[src/rtl/sonar_pkg.sv]
// Shared types and constants for the sonar moving-average filter.
package sonar_pkg;

    localparam int SAMPLE_W = 8;
    localparam logic [SAMPLE_W-1:0] ZERO_SAMPLE = '0;

    typedef enum logic [1:0] {
        ST_IDLE = 2'd0,
        ST_FILL = 2'd1,
        ST_RUN  = 2'd2
    } state_e;

endpackage

[src/rtl/sonar_ring_sum.sv]
// Ring buffer of the last 2^LOG2_DEPTH samples with a running sum.
module sonar_ring_sum
    import sonar_pkg::*;
#(
    parameter int LOG2_DEPTH = 2
) (
    input  logic                           clk,
    input  logic                           reset_n,
    input  logic                           clear,
    input  logic                           wr,
    input  logic [SAMPLE_W-1:0]            din,
    output logic [SAMPLE_W+LOG2_DEPTH-1:0] sum_next,
    output logic                           full,
    output logic                           fill_last
);

    localparam int DEPTH = 1 << LOG2_DEPTH;
    localparam int SW    = SAMPLE_W + LOG2_DEPTH;
    localparam logic [LOG2_DEPTH:0] CNT_FULL = (LOG2_DEPTH+1)'(DEPTH);

    logic [SAMPLE_W-1:0]   mem_q [DEPTH];
    logic [LOG2_DEPTH-1:0] wr_ptr_q, wr_ptr_d;
    logic [LOG2_DEPTH:0]   count_q, count_d;
    logic [SW-1:0]         sum_q, sum_d;
    logic [SAMPLE_W-1:0]   old;

    always_comb begin
        full      = (count_q == CNT_FULL);
        fill_last = (count_q == CNT_FULL - 1'b1);
        // While filling, the slot being written holds nothing counted in the sum
        old       = full ? mem_q[wr_ptr_q] : '0;
        sum_next  = sum_q;
        wr_ptr_d  = wr_ptr_q;
        count_d   = count_q;
        if (wr) begin
            sum_next = sum_q + SW'(din) - SW'(old);
            wr_ptr_d = wr_ptr_q + 1'b1;
            count_d  = full ? count_q : count_q + 1'b1;
        end
        sum_d = sum_next;
        if (clear) begin
            sum_d    = '0;
            wr_ptr_d = '0;
            count_d  = '0;
        end
    end

    always_ff @(posedge clk or negedge reset_n) begin
        if (!reset_n) begin
            wr_ptr_q <= '0;
            count_q  <= '0;
            sum_q    <= '0;
        end else begin
            wr_ptr_q <= wr_ptr_d;
            count_q  <= count_d;
            sum_q    <= sum_d;
        end
    end

    always_ff @(posedge clk) begin
        if (wr && !clear) begin
            mem_q[wr_ptr_q] <= din;
        end
    end

endmodule

[src/rtl/sonar_filter.sv]
// Sonar distance moving-average filter with hysteresis proximity flag.
// Optional zero-sample rejection and flush: define SONAR_FILT_ZERO_REJECT_EN.
module sonar_filter
    import sonar_pkg::*;
#(
    parameter int LOG2_DEPTH = 2,
    parameter int ZERO_LIMIT = 3
) (
    input  logic                clk,
    input  logic                reset_n,
    input  logic                en,
    input  logic [SAMPLE_W-1:0] dist_in,
    input  logic                valid_in,
    input  logic [SAMPLE_W-1:0] thresh_lo,
    input  logic [SAMPLE_W-1:0] thresh_hi,
    output logic [SAMPLE_W-1:0] dist_avg,
    output logic                avg_valid,
    output logic                primed,
    output logic                near,
    output logic                out_of_range
);

    localparam int SW = SAMPLE_W + LOG2_DEPTH;

    state_e              state_q, state_d;
    logic [SAMPLE_W-1:0] dist_avg_q, dist_avg_d;
    logic                avg_valid_q, avg_valid_d;
    logic                near_q, near_d;
    logic                accept, wr, flush, clear, pulse;
    logic [SW-1:0]       sum_next;
    logic                full, fill_last;
    logic [SAMPLE_W-1:0] avg_new;

`ifdef SONAR_FILT_ZERO_REJECT_EN
    localparam int ZW = $clog2(ZERO_LIMIT + 1);
    logic [ZW-1:0] zcnt_q, zcnt_d;
    logic          oor_q, oor_d;
    logic          is_zero;

    always_comb begin
        is_zero = (dist_in == ZERO_SAMPLE);
        wr      = accept & ~is_zero;
        zcnt_d  = zcnt_q;
        flush   = 1'b0;
        if (!en) begin
            zcnt_d = '0;
        end else if (accept) begin
            if (!is_zero) begin
                zcnt_d = '0;
            end else if (zcnt_q < ZW'(ZERO_LIMIT)) begin
                // Flush only on the zero that reaches the limit
                zcnt_d = zcnt_q + 1'b1;
                flush  = (zcnt_d == ZW'(ZERO_LIMIT));
            end
        end
        oor_d = oor_q;
        if (!en) oor_d = 1'b0;
        else if (flush) oor_d = 1'b1;
        else if (pulse) oor_d = 1'b0;
    end

    always_ff @(posedge clk or negedge reset_n) begin
        if (!reset_n) begin
            zcnt_q <= '0;
            oor_q  <= 1'b0;
        end else begin
            zcnt_q <= zcnt_d;
            oor_q  <= oor_d;
        end
    end

    assign out_of_range = oor_q;
`else
    always_comb begin
        wr    = accept;
        flush = 1'b0;
    end

    assign out_of_range = 1'b0;
`endif

    sonar_ring_sum #(
        .LOG2_DEPTH(LOG2_DEPTH)
    ) u_ring (
        .clk      (clk),
        .reset_n  (reset_n),
        .clear    (clear),
        .wr       (wr),
        .din      (dist_in),
        .sum_next (sum_next),
        .full     (full),
        .fill_last(fill_last)
    );

    always_comb begin
        accept      = en & valid_in & (state_q != ST_IDLE);
        clear       = ~en | flush;
        pulse       = wr & (full | fill_last);
        avg_new     = sum_next[SW-1:LOG2_DEPTH];
        state_d     = state_q;
        dist_avg_d  = dist_avg_q;
        avg_valid_d = 1'b0;
        near_d      = near_q;
        if (!en) begin
            state_d    = ST_IDLE;
            dist_avg_d = '0;
            near_d     = 1'b0;
        end else if (flush) begin
            state_d     = ST_FILL;
            dist_avg_d  = '0;
            avg_valid_d = 1'b1;
            near_d      = 1'b0;
        end else begin
            if (state_q == ST_IDLE) state_d = ST_FILL;
            if (pulse) begin
                state_d     = ST_RUN;
                dist_avg_d  = avg_new;
                avg_valid_d = 1'b1;
                if (avg_new < thresh_lo) near_d = 1'b1;
                else if (avg_new > thresh_hi) near_d = 1'b0;
            end
        end
    end

    always_ff @(posedge clk or negedge reset_n) begin
        if (!reset_n) begin
            state_q     <= ST_IDLE;
            dist_avg_q  <= '0;
            avg_valid_q <= 1'b0;
            near_q      <= 1'b0;
        end else begin
            state_q     <= state_d;
            dist_avg_q  <= dist_avg_d;
            avg_valid_q <= avg_valid_d;
            near_q      <= near_d;
        end
    end

    assign dist_avg  = dist_avg_q;
    assign avg_valid = avg_valid_q;
    assign near      = near_q;
    assign primed    = (state_q == ST_RUN);

endmodule
[config.mk]
export PLATFORM = ihp-sg13g2
export DESIGN_NAME = sonar_filter
export DESIGN_NICKNAME = d
export VERILOG_FILES = /design/src/rtl/sonar_pkg.sv /design/src/rtl/sonar_ring_sum.sv /design/src/rtl/sonar_filter.sv
export SDC_FILE = /design/constraint.sdc
export NUM_CORES = 1
export LEC_CHECK = 0
export CAP_MARGIN = 10
export CORE_ASPECT_RATIO = 1.25
export CORE_MARGIN = 20
export CORE_UTILIZATION = 45
export CTS_CLUSTER_DIAMETER = 30
export DETAILED_ROUTE_END_ITERATION = 12
export DONT_BUFFER_PORTS = 1
export MAX_ROUTING_LAYER = Metal4
export SETUP_SLACK_MARGIN = 0.3
export SYNTH_ARGS = -nofsm -noshare
export SYNTH_HDL_FRONTEND = slang
export SYNTH_HIERARCHICAL = 1
export SYNTH_SLANG_ARGS = --single-unit
[constraint.sdc]
create_clock -name clk -period 6.9 [get_ports clk]
set_input_delay 1.035 -clock clk [delete_from_list [all_inputs] [get_ports clk]]
set_output_delay 1.035 -clock clk [all_outputs]
set_load 0.02 [all_outputs]
==> results of run 1 <==
-- layout by cell type, fill, tap and decap left out, drive strengths merged, types with 9 or more instances in the layout --
cell,Yosys,layout
dfrbpq,59,59
nand2,58,58
o21ai,38,38
nor2,34,34
buf,39,33
tiehi,1,32
inv,25,30
a21oi,30,30
mux2,28,28
xnor2,23,23
nand2b,17,17
nor3,17,17
nor2b,16,16
nand3,14,14
nor4,11,11
mux4,9,9
-- registers in the layout, summed over array words and instances (netlist names) --
name / cells
avg_valid: 1
u_ring/sum_q: 10
u_ring/wr_ptr_q: 2
dist_avg: 8
u_ring/count_q: 3
u_ring/mem_q: 32
near: 1
state_q: 2
-- worst register-to-register path, stage delays in order, from the launching register on --
cell and delay, ps:
dfrbpq_1 260, buf_1 230, mux4_1 390, a221oi_1 390, nand3_1 260, and4_1 150
a221oi_1 260, nor4_1 120, or3_1 200, o21ai_1 110, nand3_1 200, nor2b_1 130
a21o_1 140, o21ai_1 50, nand3_1 50, a21oi_1 40, o21ai_1 80
-- per-stage QoR --
| stage | hold WS [ps] | worst slack, ps | cell area (sq um) | utilization, % |
|---|---|---|---|---|
| after CTS | 283 | 3780 | 8210 | 50.3 |
| final | 284 | 3670 | 8210 | 50.3 |
| after global routing | 302 | 3420 | 8210 | 50.3 |
| after global placement | 273 | 3520 | 7430 | 45.6 |
| after detailed placement | 275 | 3460 | 7430 | 45.6 |
| after floorplan | 262 | 3760 | 7910 | - |
-- logic make-up (layout without fill, tap and decap cells) --
kind of cell	Yosys count	after routing
DFF	59	59
xor gates and xnor gates	31	31
AOI/OAI and AO/OA	89	89
other	2	33
buffers and inverters	64	63
and+or+nand+nor	205	205
muxes	37	37
-- power breakdown --
part / total (uW) / internal [uW] / switching (uW)
Combinational: 107 / 50.8 / 55.8
Clock: 481 / 348 / 132
Sequential: 507 / 495 / 11.4
-- path summary, 6_finish.rpt --
kind | startpoint | endpoint | slack, ps | cells after the start
setup reg to reg | u_ring/wr_ptr_q[1]$_DFFE_PN0P_ | near$_DFFE_PN0P_ | 3730 | 16
hold reg to reg | u_ring/mem_q[1][6]$_DFFE_PP_ | u_ring/mem_q[1][6]$_DFFE_PP_ | 280 | 2
min in group asynchronous | reset_n | u_ring/sum_q[0]$_DFF_PN0_ | 840 | 0
max in group asynchronous | reset_n | state_q[0]$_DFFE_PN0P_ | 6020 | 0
hold / removal | u_ring/mem_q[1][6]$_DFFE_PP_ | u_ring/mem_q[1][6]$_DFFE_PP_ | 280 | 2
setup / recovery | dist_in[1] | near$_DFFE_PN0P_ | 3670 | 16
-- per-layer routing --
metal	global-route usage [%]	routed length, um
Metal5	-	0
Metal4	0.0788	593
Metal3	10.1	5990
Metal2	17.1	6990
-- layout make-up --
class / count / area, sq um / area share (%)
Clock buffer: 17 / 749 / 9.13
Inverter: 25 / 142 / 1.72
Sequential cell: 59 / 2890 / 35.2
Tie cell: 33 / 240 / 2.92
Clock inverter: 5 / 27.2 / 0.331
Multi-Input combinational cell: 362 / 4050 / 49.3
Timing Repair Buffer: 16 / 116 / 1.41
==> results.yml, run 1 <==
timing:
  maxSlewViolCount: 0
  drv_fanout: 1
  fin_skew_ps: 9.36
  setup_tns_ps: 0
  hold_viol: 0
  fmax_mhz: 310
  min_period_ps: 3230
  worst_pin_slew_ps: 867
  rsz0062_at_grt: "no"
  period_share_pct: 46.8
  relSlewSlack_pct: 65.4
  setup_viol: 0
finish:
  layout-drive-gt1-share_pct: 5.61
  layoutNonFillerInstCount: 517
  nNetsFinal: 542
  synthToLayoutAreaGrowth_pct: 6.82
  fillCellCount: 930
  antenna_cells: 0
cts:
  cts_buffers: 17
  cts.hold.buffers_added: 0
  clock_path_buffers: 2
  cts_tree: "built"
  cts_setup_buffers: 0
  clock_latency_ps: 300
  cts.sinks: 59
  cts-htree-levels: 4
  clk_pin_slew_ps: 30
  cts_resized: 0
  root_buffer: "buf_8"
global_route:
  grt_usage_pct: 9.19
  grt_overflow: 0
  grt_antenna_before_repair: 0
  grt_max_degree: 28
  grt_first_pass_wirelength_um: 21600
  grt_pass1_vias: 3428
synthesis:
  synth_mux_area_share_pct: 11.1
  yosysWarningCount: 4
  synth_commonest_cells: "59 x dfrbpq_1, 57 x nand2_1, 38 x o21ai_1"
  synth_area_leader_cell: "dfrbpq_1"
  synth-compound-area-share_pct: 11.5
  ys_ff_latch: 59
  synth_top_area_share_pct: 37.6
  synth_comb_area_leader: "simple AND/OR/NAND/NOR gates"
  synthDistinctLibCells: 42
  synth_simple_gate_area_share_pct: 24.2
  syn-cell-area_sq_um: 7690
  yosysSeqAreaShare_pct: 37.6
  avgSynthCellArea_sq_um: 15.8
  synthFlopType: "dfrbpq_1"
  synthTopCellsByArea: "dfrbpq_1 38%, mux2_1 6.6%, nand2_1 5.4%"
  synthMostInstantiatedCell: "dfrbpq_1"
  synth-xor-area-share_pct: 5.85
  syn_inst: 487
critical_path:
  required_ps: 7070
  endpoint_kind: "flop"
  critPathMaxFanout: 6
  crit_path_top_delay_cell: "a221oi_1"
  critPathMaxStageDelay_ps: 340
  start_kind: "input pin"
  path_delay_family: "simple AND/OR/NAND/NOR gates"
  cp_num_buf_inv: 0
  critPathArrivalTime_ps: 3390
  cp_cell_sequence: "xnor2_1, nor4_1, a221oi_1, nand3_1, and4_1, a221oi_1, nor4_1, or3_1, o21ai_1, nand3_1, nor2b_1, a21o_1, o21ai_1, nand3_1, a21oi_1, o21ai_1"
  critPathKind: "input pin to flop"
floorplan:
  io_pins: 40
  die_w_um: 157
  die_area_sq_um: 29200
  die_h_um: 186
  fp.coreArea_sq_um: 16300
  taps: 0
  rows: 37
  start_util_pct: 47.1
place:
  portBuffers: 0
  gp_congestion: 0.573
  dp_hpwl_um: 10300
  dp_cells: 495
route:
  dr.pass1.iters: 4
  via_count: 3425
  drc: 0
  drt-initial-drc-count: 118
  wl_per_cell_um: 26.3
  avgViaCountPerCell: 6.62
  drtAntennaViolNets: 0
  routed_wl_um: 13600
run_status:
  outcome: "finished, violations left"
  violations: "max-fanout violations"
power:
  power_leakage_uw: 0.550
  p_per_area_nw_per_um2: 133
  fin_total_pwr_uw: 1090
  ir_worst_vdd_v: 0.00112
hold_path:
  hp-class: "flop to flop"
run:
  max-cap-violations: 0
Power figures use the tool's default switching activity.
==> run 2: changes to the inputs <==
clock period = 2.8 ns   (was 6.9 ns; I/O delays follow)
==> run 2 against run 1 <==
The flow still finishes with violations (max-fanout violations). Clock skew is 1.9 ps lower. Utilization is 3.0 points higher. Sequential cell count stayed put. Total power grew to 2.5 times the previous value. First-iteration DRC count is 97% higher. Setup slack worse by 3500 ps. Non-clock buffer count is 51 higher. Sequential share of layout area is 1.9 points lower. Clock power is 150% higher. Die area stayed put. Global-route usage is 0.37 points higher. Critical endpoint unchanged. Largest cell class unchanged.
==> results.yml, run 2 (same netlist as run 1, synthesis figures left out) <==
critical_path:
  r2r_end: "near$_DFFE_PN0P_"
  critPathLaunch: "u_ring/wr_ptr_q[1]$_DFFE_PN0P_"
  endpoint_kind: "flop"
  rr_worst_depth: 19
  required_ps: 2970
  r2r-start: "u_ring/wr_ptr_q[1]$_DFFE_PN0P_"
  critPathArrivalTime_ps: 2840
  r2r_setup_slack_ps: 120
  critPathKind: "flop to flop"
  start_kind: "flop"
  critPathMaxFanout: 7
  critPathCapture: "near$_DFFE_PN0P_"
global_route:
  metal3_usage_pct: 10.2
  use_metal2_pct: 18.3
  use_metal4_pct: 0
  grt_usage_pct: 9.57
  grt_overflow: 0
  grt_antenna_before_repair: 0
  grt_pass1_vias: 3582
  grt_first_pass_wirelength_um: 22700
  busiest_layer: "Metal2"
  grt_max_degree: 28
finish:
  final_core_utilization_pct: 53.3
  layout-drive-gt1-share_pct: 9.51
  nNetsFinal: 593
  max_flop_register: "u_ring/mem_q"
  synthToLayoutAreaGrowth_pct: 13.1
  fillCellCount: 913
  largest_reg_flops: 32
  final_cell_mix: "57 x dfrbpq_1, 54 x nand2_1, 54 x buf_1"
  layout_commonest_cell: "dfrbpq_1"
  antenna_cells: 0
timing:
  hold_viol: 0
  fin_skew_ps: 7.45
  period_share_pct: 95.6
  relSlewSlack_pct: 79.0
  fmax_mhz: 374
  worst_pin_slew_ps: 527
  rsz0062_at_grt: "yes"
  setup_viol: 0
  min_period_ps: 2680
  drv_fanout: 1
  maxSlewViolCount: 0
floorplan:
  taps: 0
  die_area_sq_um: 29200
  fp.coreArea_sq_um: 16300
  start_util_pct: 47.1
  io_pins: 40
  die_w_um: 157
  rows: 37
  die_h_um: 186
route:
  drtAntennaViolNets: 0
  via_count: 3629
  drc: 0
  wl_per_cell_um: 24.9
  dr.pass1.iters: 5
  drt-initial-drc-count: 233
  avgViaCountPerCell: 6.39
  routed_wl_um: 14100
cts:
  cts-htree-levels: 4
  clock_latency_ps: 300
  clock_path_buffers: 2
  cts.hold.buffers_added: 0
  cts_buffers: 17
  clk_pin_slew_ps: 30
  cts.sinks: 59
  cts_tree: "built"
  root_buffer: "buf_8"
run_status:
  violations: "max-fanout violations"
  outcome: "finished, violations left"
power:
  ir_worst_vdd_v: 0.00474
  p_per_area_nw_per_um2: 315
  fin_total_pwr_uw: 2740
  power_leakage_uw: 0.525
hold_path:
  hp-class: "input pin to async pin"
run:
  max-cap-violations: 0
place:
  portBuffers: 0
  dp_hpwl_um: 10300
  gp_congestion: 0.571
==> run 2: cell count changes in the layout (fill, tap and decap cells not counted), moves of 2 or more <==
cell	change
buf_1	+38
buf_2	+10
buf_4	+2
dfrbpq_1	-2
dfrbpq_2	+2
nand2_1	-3
nand2_2	+3
nor2b_1	-2
nor2b_2	+2
nor4_1	-3
nor4_2	+3
==> run 2: power by group <==
part           internal [uW]  total, uW  switching (uW)
logic                    150        303             153
registers               1220       1250            28.3
clock network            859       1180             324
==> run 2: worst max-delay path, stage by stage (launching register included) <==
cell,delay (ps)
dfrbpq_2,200
mux4_1,300
buf_1,110
nor3_1,40
a221oi_1,120
buf_2,150
nand3_1,170
buf_1,110
a21oi_1,120
a21oi_2,140
nor3_1,150
nor4_2,80
mux2_1,160
nand2_2,100
nand2b_1,130
o21ai_1,100
a22oi_1,90
o21ai_1,90
a21oi_1,110
o21ai_1,90
==> run 2: how the worst min path moves through the flow <==
stage,from,end,cells past startpoint
after global routing,en,dist_avg[3]$_DFFE_PN0P_,2
after global placement,u_ring/mem_q[1][6]$_DFFE_PP_,u_ring/mem_q[1][6]$_DFFE_PP_,2
after CTS,reset_n,u_ring/wr_ptr_q[0]$_DFFE_PN0P_,0
after floorplan,u_ring/mem_q[1][0]$_DFFE_PP_,u_ring/mem_q[1][0]$_DFFE_PP_,2
final,reset_n,u_ring/count_q[0]$_DFFE_PN0P_,0
after detailed placement,u_ring/mem_q[1][0]$_DFFE_PP_,u_ring/mem_q[1][0]$_DFFE_PP_,2
==> run 2: routing by layer <==
metal   wire, um  vias up
Metal5         0        -
Metal4       513        0
Metal3      5960      113
Metal2      7650     1653
Metal1         -     1863
==> run 2: area by class of cell <==
class | count | area [sq um] | share of cell area (%)
multi-input combinational | 362 | 4110 | 47.3
sequential | 59 | 2890 | 33.3
clock buffer | 17 | 749 | 8.62
timing repair buffer | 67 | 535 | 6.15
tie | 33 | 240 | 2.75
inverter | 25 | 142 | 1.63
clock inverter | 5 | 27.2 | 0.313
==> run 2: repair_timing <==
item | in CTS | in global routing
setup endpoints to repair | 1 | 2
resized for setup | 12 | 6
setup buffers | 34 | 9
pin swaps | 24 | 12
hold endpoints to repair | 0 | 0
==> run 2: stage by stage <==
step / setup slack [ps] / std cells / instance area (sq um) / TNS (ps) / hold WS [ps]
after floorplan: 291 / 518 / 7960 / 0 / 262
after global placement: 55.7 / 503 / 7500 / 0 / 271
after detailed placement: -8.10 / 503 / 7500 / -8.10 / 276
after CTS: 260 / 559 / 8590 / 0 / 219
after global routing: -8.95 / 568 / 8700 / -8.95 / 210
final: 124 / 568 / 8700 / 0 / 224
==> run 3: changes to the inputs <==
CORE_UTILIZATION = 35   (was 45)
SYNTH_HIERARCHICAL = unset   (was 1)
==> run 3 against run 2 <==
The flow still finishes with violations (max-fanout violations). Sequential share of layout area up 0.35 points. Final area shrank 0.98%. Setup slack improved by 140 ps. Register-to-register slack improved by 140 ps. Sequential cell count stayed put.
==> results.yml, run 3 <==
timing:
  fmax_mhz: 395
  rsz0062_at_grt: "yes"
  setup_tns_ps: 0
  hold_viol: 0
  worst_pin_slew_ps: 288
  setup_viol: 0
  maxSlewViolCount: 0
  relSlewSlack_pct: 88.5
  min_period_ps: 2530
  period_share_pct: 90.5
  drv_fanout: 1
  fin_ws_ps: 267
  fin_skew_ps: 6.08
place:
  dp_hpwl_um: 10300
  place_area_sq_um: 7430
  dp_slack_ps: 29.2
  gp_congestion: 0.577
  portBuffers: 0
synthesis:
  synthMostInstantiatedCell: "dfrbpq_1"
  ys_ff_latch: 59
  synthTopCellsByArea: "dfrbpq_1 39%, mux2_1 8.3%, nor2_1 5.6%"
  synth_commonest_cells: "59 x dfrbpq_1, 57 x nor2_1, 34 x mux2_1"
  yosysSeqAreaShare_pct: 39.1
  synthDistinctLibCells: 38
  syn_inst: 467
  syn-cell-area_sq_um: 7400
  synthFlopType: "dfrbpq_1"
  synth_area_leader_cell: "dfrbpq_1"
  avgSynthCellArea_sq_um: 15.8
  yosysWarningCount: 1
  synth_top_area_share_pct: 39.1
finish:
  layout-drive-gt1-share_pct: 8.78
  post-route-cell-area_sq_um: 8610
  max_flop_register: "u_ring.mem_q"
  antenna_cells: 0
  final_cell_mix: "56 x dfrbpq_1, 56 x buf_1, 55 x nor2_1"
  synthToLayoutAreaGrowth_pct: 16.4
  largest_reg_flops: 32
  fillCellCount: 1245
  nNetsFinal: 572
route:
  routed_wl_um: 13900
  via_count: 3534
  drt-initial-drc-count: 204
  avgViaCountPerCell: 6.46
  drc: 0
  dr.pass1.iters: 4
  drtAntennaViolNets: 0
  wl_per_cell_um: 25.4
critical_path:
  r2r_end: "near$_DFFE_PN0P_"
  critPathKind: "flop to flop"
  endpoint_kind: "flop"
  critPathArrivalTime_ps: 2710
  required_ps: 2970
  critPathMaxFanout: 6
  rr_worst_depth: 18
  r2r_setup_slack_ps: 270
  r2r-start: "u_ring.wr_ptr_q[0]$_DFFE_PN0P_"
  start_kind: "flop"
hold_path:
  hp-class: "input pin to flop"
  whs_path_depth: 1
  worstHoldStart: "en"
  holdPathEnd: "u_ring.sum_q[5]$_DFF_PN0_"
floorplan:
  die_w_um: 170
  rows: 42
  start_util_pct: 36.0
  die_h_um: 203
  die_area_sq_um: 34500
  fp.coreArea_sq_um: 20600
  taps: 0
  io_pins: 40
power:
  p_per_area_nw_per_um2: 338
  internal_power_uw: 2340
  p_clk_share_pct: 40.8
  power_leakage_uw: 0.798
  pwr-share-seq_pct: 45.4
  power_frac_comb_pct: 13.8
  ir_worst_vdd_v: 0.00561
  fin_total_pwr_uw: 2910
  switching_share_pct: 19.5
  power_switching_uw: 566
cts:
  clock_latency_ps: 290
  cts_buffers: 17
  root_buffer: "buf_8"
  clk_pin_slew_ps: 30
  cts_tree: "built"
  cts.sinks: 59
  clock_path_buffers: 2
  cts-htree-levels: 4
global_route:
  grt_max_degree: 28
  grt_antenna_before_repair: 0
  grt_overflow: 0
  grt_first_pass_wirelength_um: 21500
  grt_usage_pct: 7.62
  grt_pass1_vias: 3393
run_status:
  violations: "max-fanout violations"
  outcome: "finished, violations left"
run:
  max-cap-violations: 0
run 3: cell count changes in the layout (fill, tap and decap cells not counted), sizes merged, moves of 3 or more:
cell | before | now
mux2 | 28 | 34
and3 | 1 | 8
nand2 | 58 | 28
and2 | 8 | 16
nor4 | 11 | 7
nand2b | 17 | 8
nor2 | 34 | 57
inv | 30 | 27
o21ai | 38 | 23
nor2b | 16 | 2
a21o | 6 | 14
run 3: what timing repair did:
| item | 4_1_cts | 5_1_grt |
|---|---|---|
| hold buffers | 0 | 0 |
| resized for setup | 7 | 14 |
| endpoints found under the setup margin | 3 | 3 |
| pin swaps | 10 | 26 |
| hold endpoints to repair | 0 | 0 |
| setup buffers | 21 | 20 |
run 3: cell families (layout without fill, tap and decap cells):
kind of cell	Yosys count	in the layout	share of synthesized area [%]
other	2	33	0.196
buffers and inverters	61	110	6.82
XOR/XNOR	32	32	6.28
AND/OR/NAND/NOR	185	185	22.4
flip-flops	59	59	39.1
multiplexers	44	44	13.5
AO/OA/AOI/OAI	84	84	11.8
run 3: final cells by class:
class	count	area, sq um	share of cell area, %
multi-input combinational	345	4060	47.1
sequential	59	2900	33.6
clock buffer	17	749	8.70
timing repair buffer	66	523	6.07
tie	33	240	2.78
inverter	22	122	1.41
clock inverter	5	27.2	0.316
run 3: critical path, stage by stage (launching register included):
cell and delay, ps:
dfrbpq_2 260, buf_1 110, mux4_1 170, buf_1 80, buf_1 70, a221oi_1 220, a21o_1 180, a21o_2 130
o21ai_1 100, a221oi_1 210, and2_1 130, a221oi_1 70, buf_2 110, nor3_2 80, o21ai_1 110, and3_1 110
o21ai_1 100, a21o_1 120, nand3b_1 60
run 3: how the worst max path moves through the flow:
stage                                   start          endpoint  depth (start not counted)
2_1_floorplan                      dist_in[0]  near$_DFFE_PN0P_                         16
3_3_place_gp   u_ring.wr_ptr_q[0]$_DFFE_PN0P_  near$_DFFE_PN0P_                         16
3_5_place_dp   u_ring.wr_ptr_q[0]$_DFFE_PN0P_  near$_DFFE_PN0P_                         16
4_1_cts        u_ring.wr_ptr_q[0]$_DFFE_PN0P_  near$_DFFE_PN0P_                         16
5_1_grt        u_ring.wr_ptr_q[0]$_DFFE_PN0P_  near$_DFFE_PN0P_                         18
6_report       u_ring.wr_ptr_q[0]$_DFFE_PN0P_  near$_DFFE_PN0P_                         18
run 3: through the flow:
stage / instances / util [%] / hold WS, ps
3_3_place_gp: 484 / 36.1 / 308
4_1_cts: 527 / 40.8 / 204
5_1_grt: 547 / 41.9 / 191
3_5_place_dp: 484 / 36.1 / 310
2_1_floorplan: 498 / - / 299
6_report: 547 / 41.9 / 214
run 3: routing by layer:
layer   global-route usage, %  wire (um)
Metal5                      -          0
Metal4                      0        396
Metal3                   8.26       6010
Metal2                   14.4       7510
run 3: power groups by stage:
stage / Combinational [uW] / Sequential (uW) / Clock [uW]
2_1_floorplan: 328 / 1310 / 0
3_3_place_gp: 346 / 1330 / 0
3_5_place_dp: 354 / 1330 / 0
4_1_cts: 374 / 1320 / 1200
5_1_grt: 441 / 1330 / 1240
6_report: 401 / 1320 / 1190
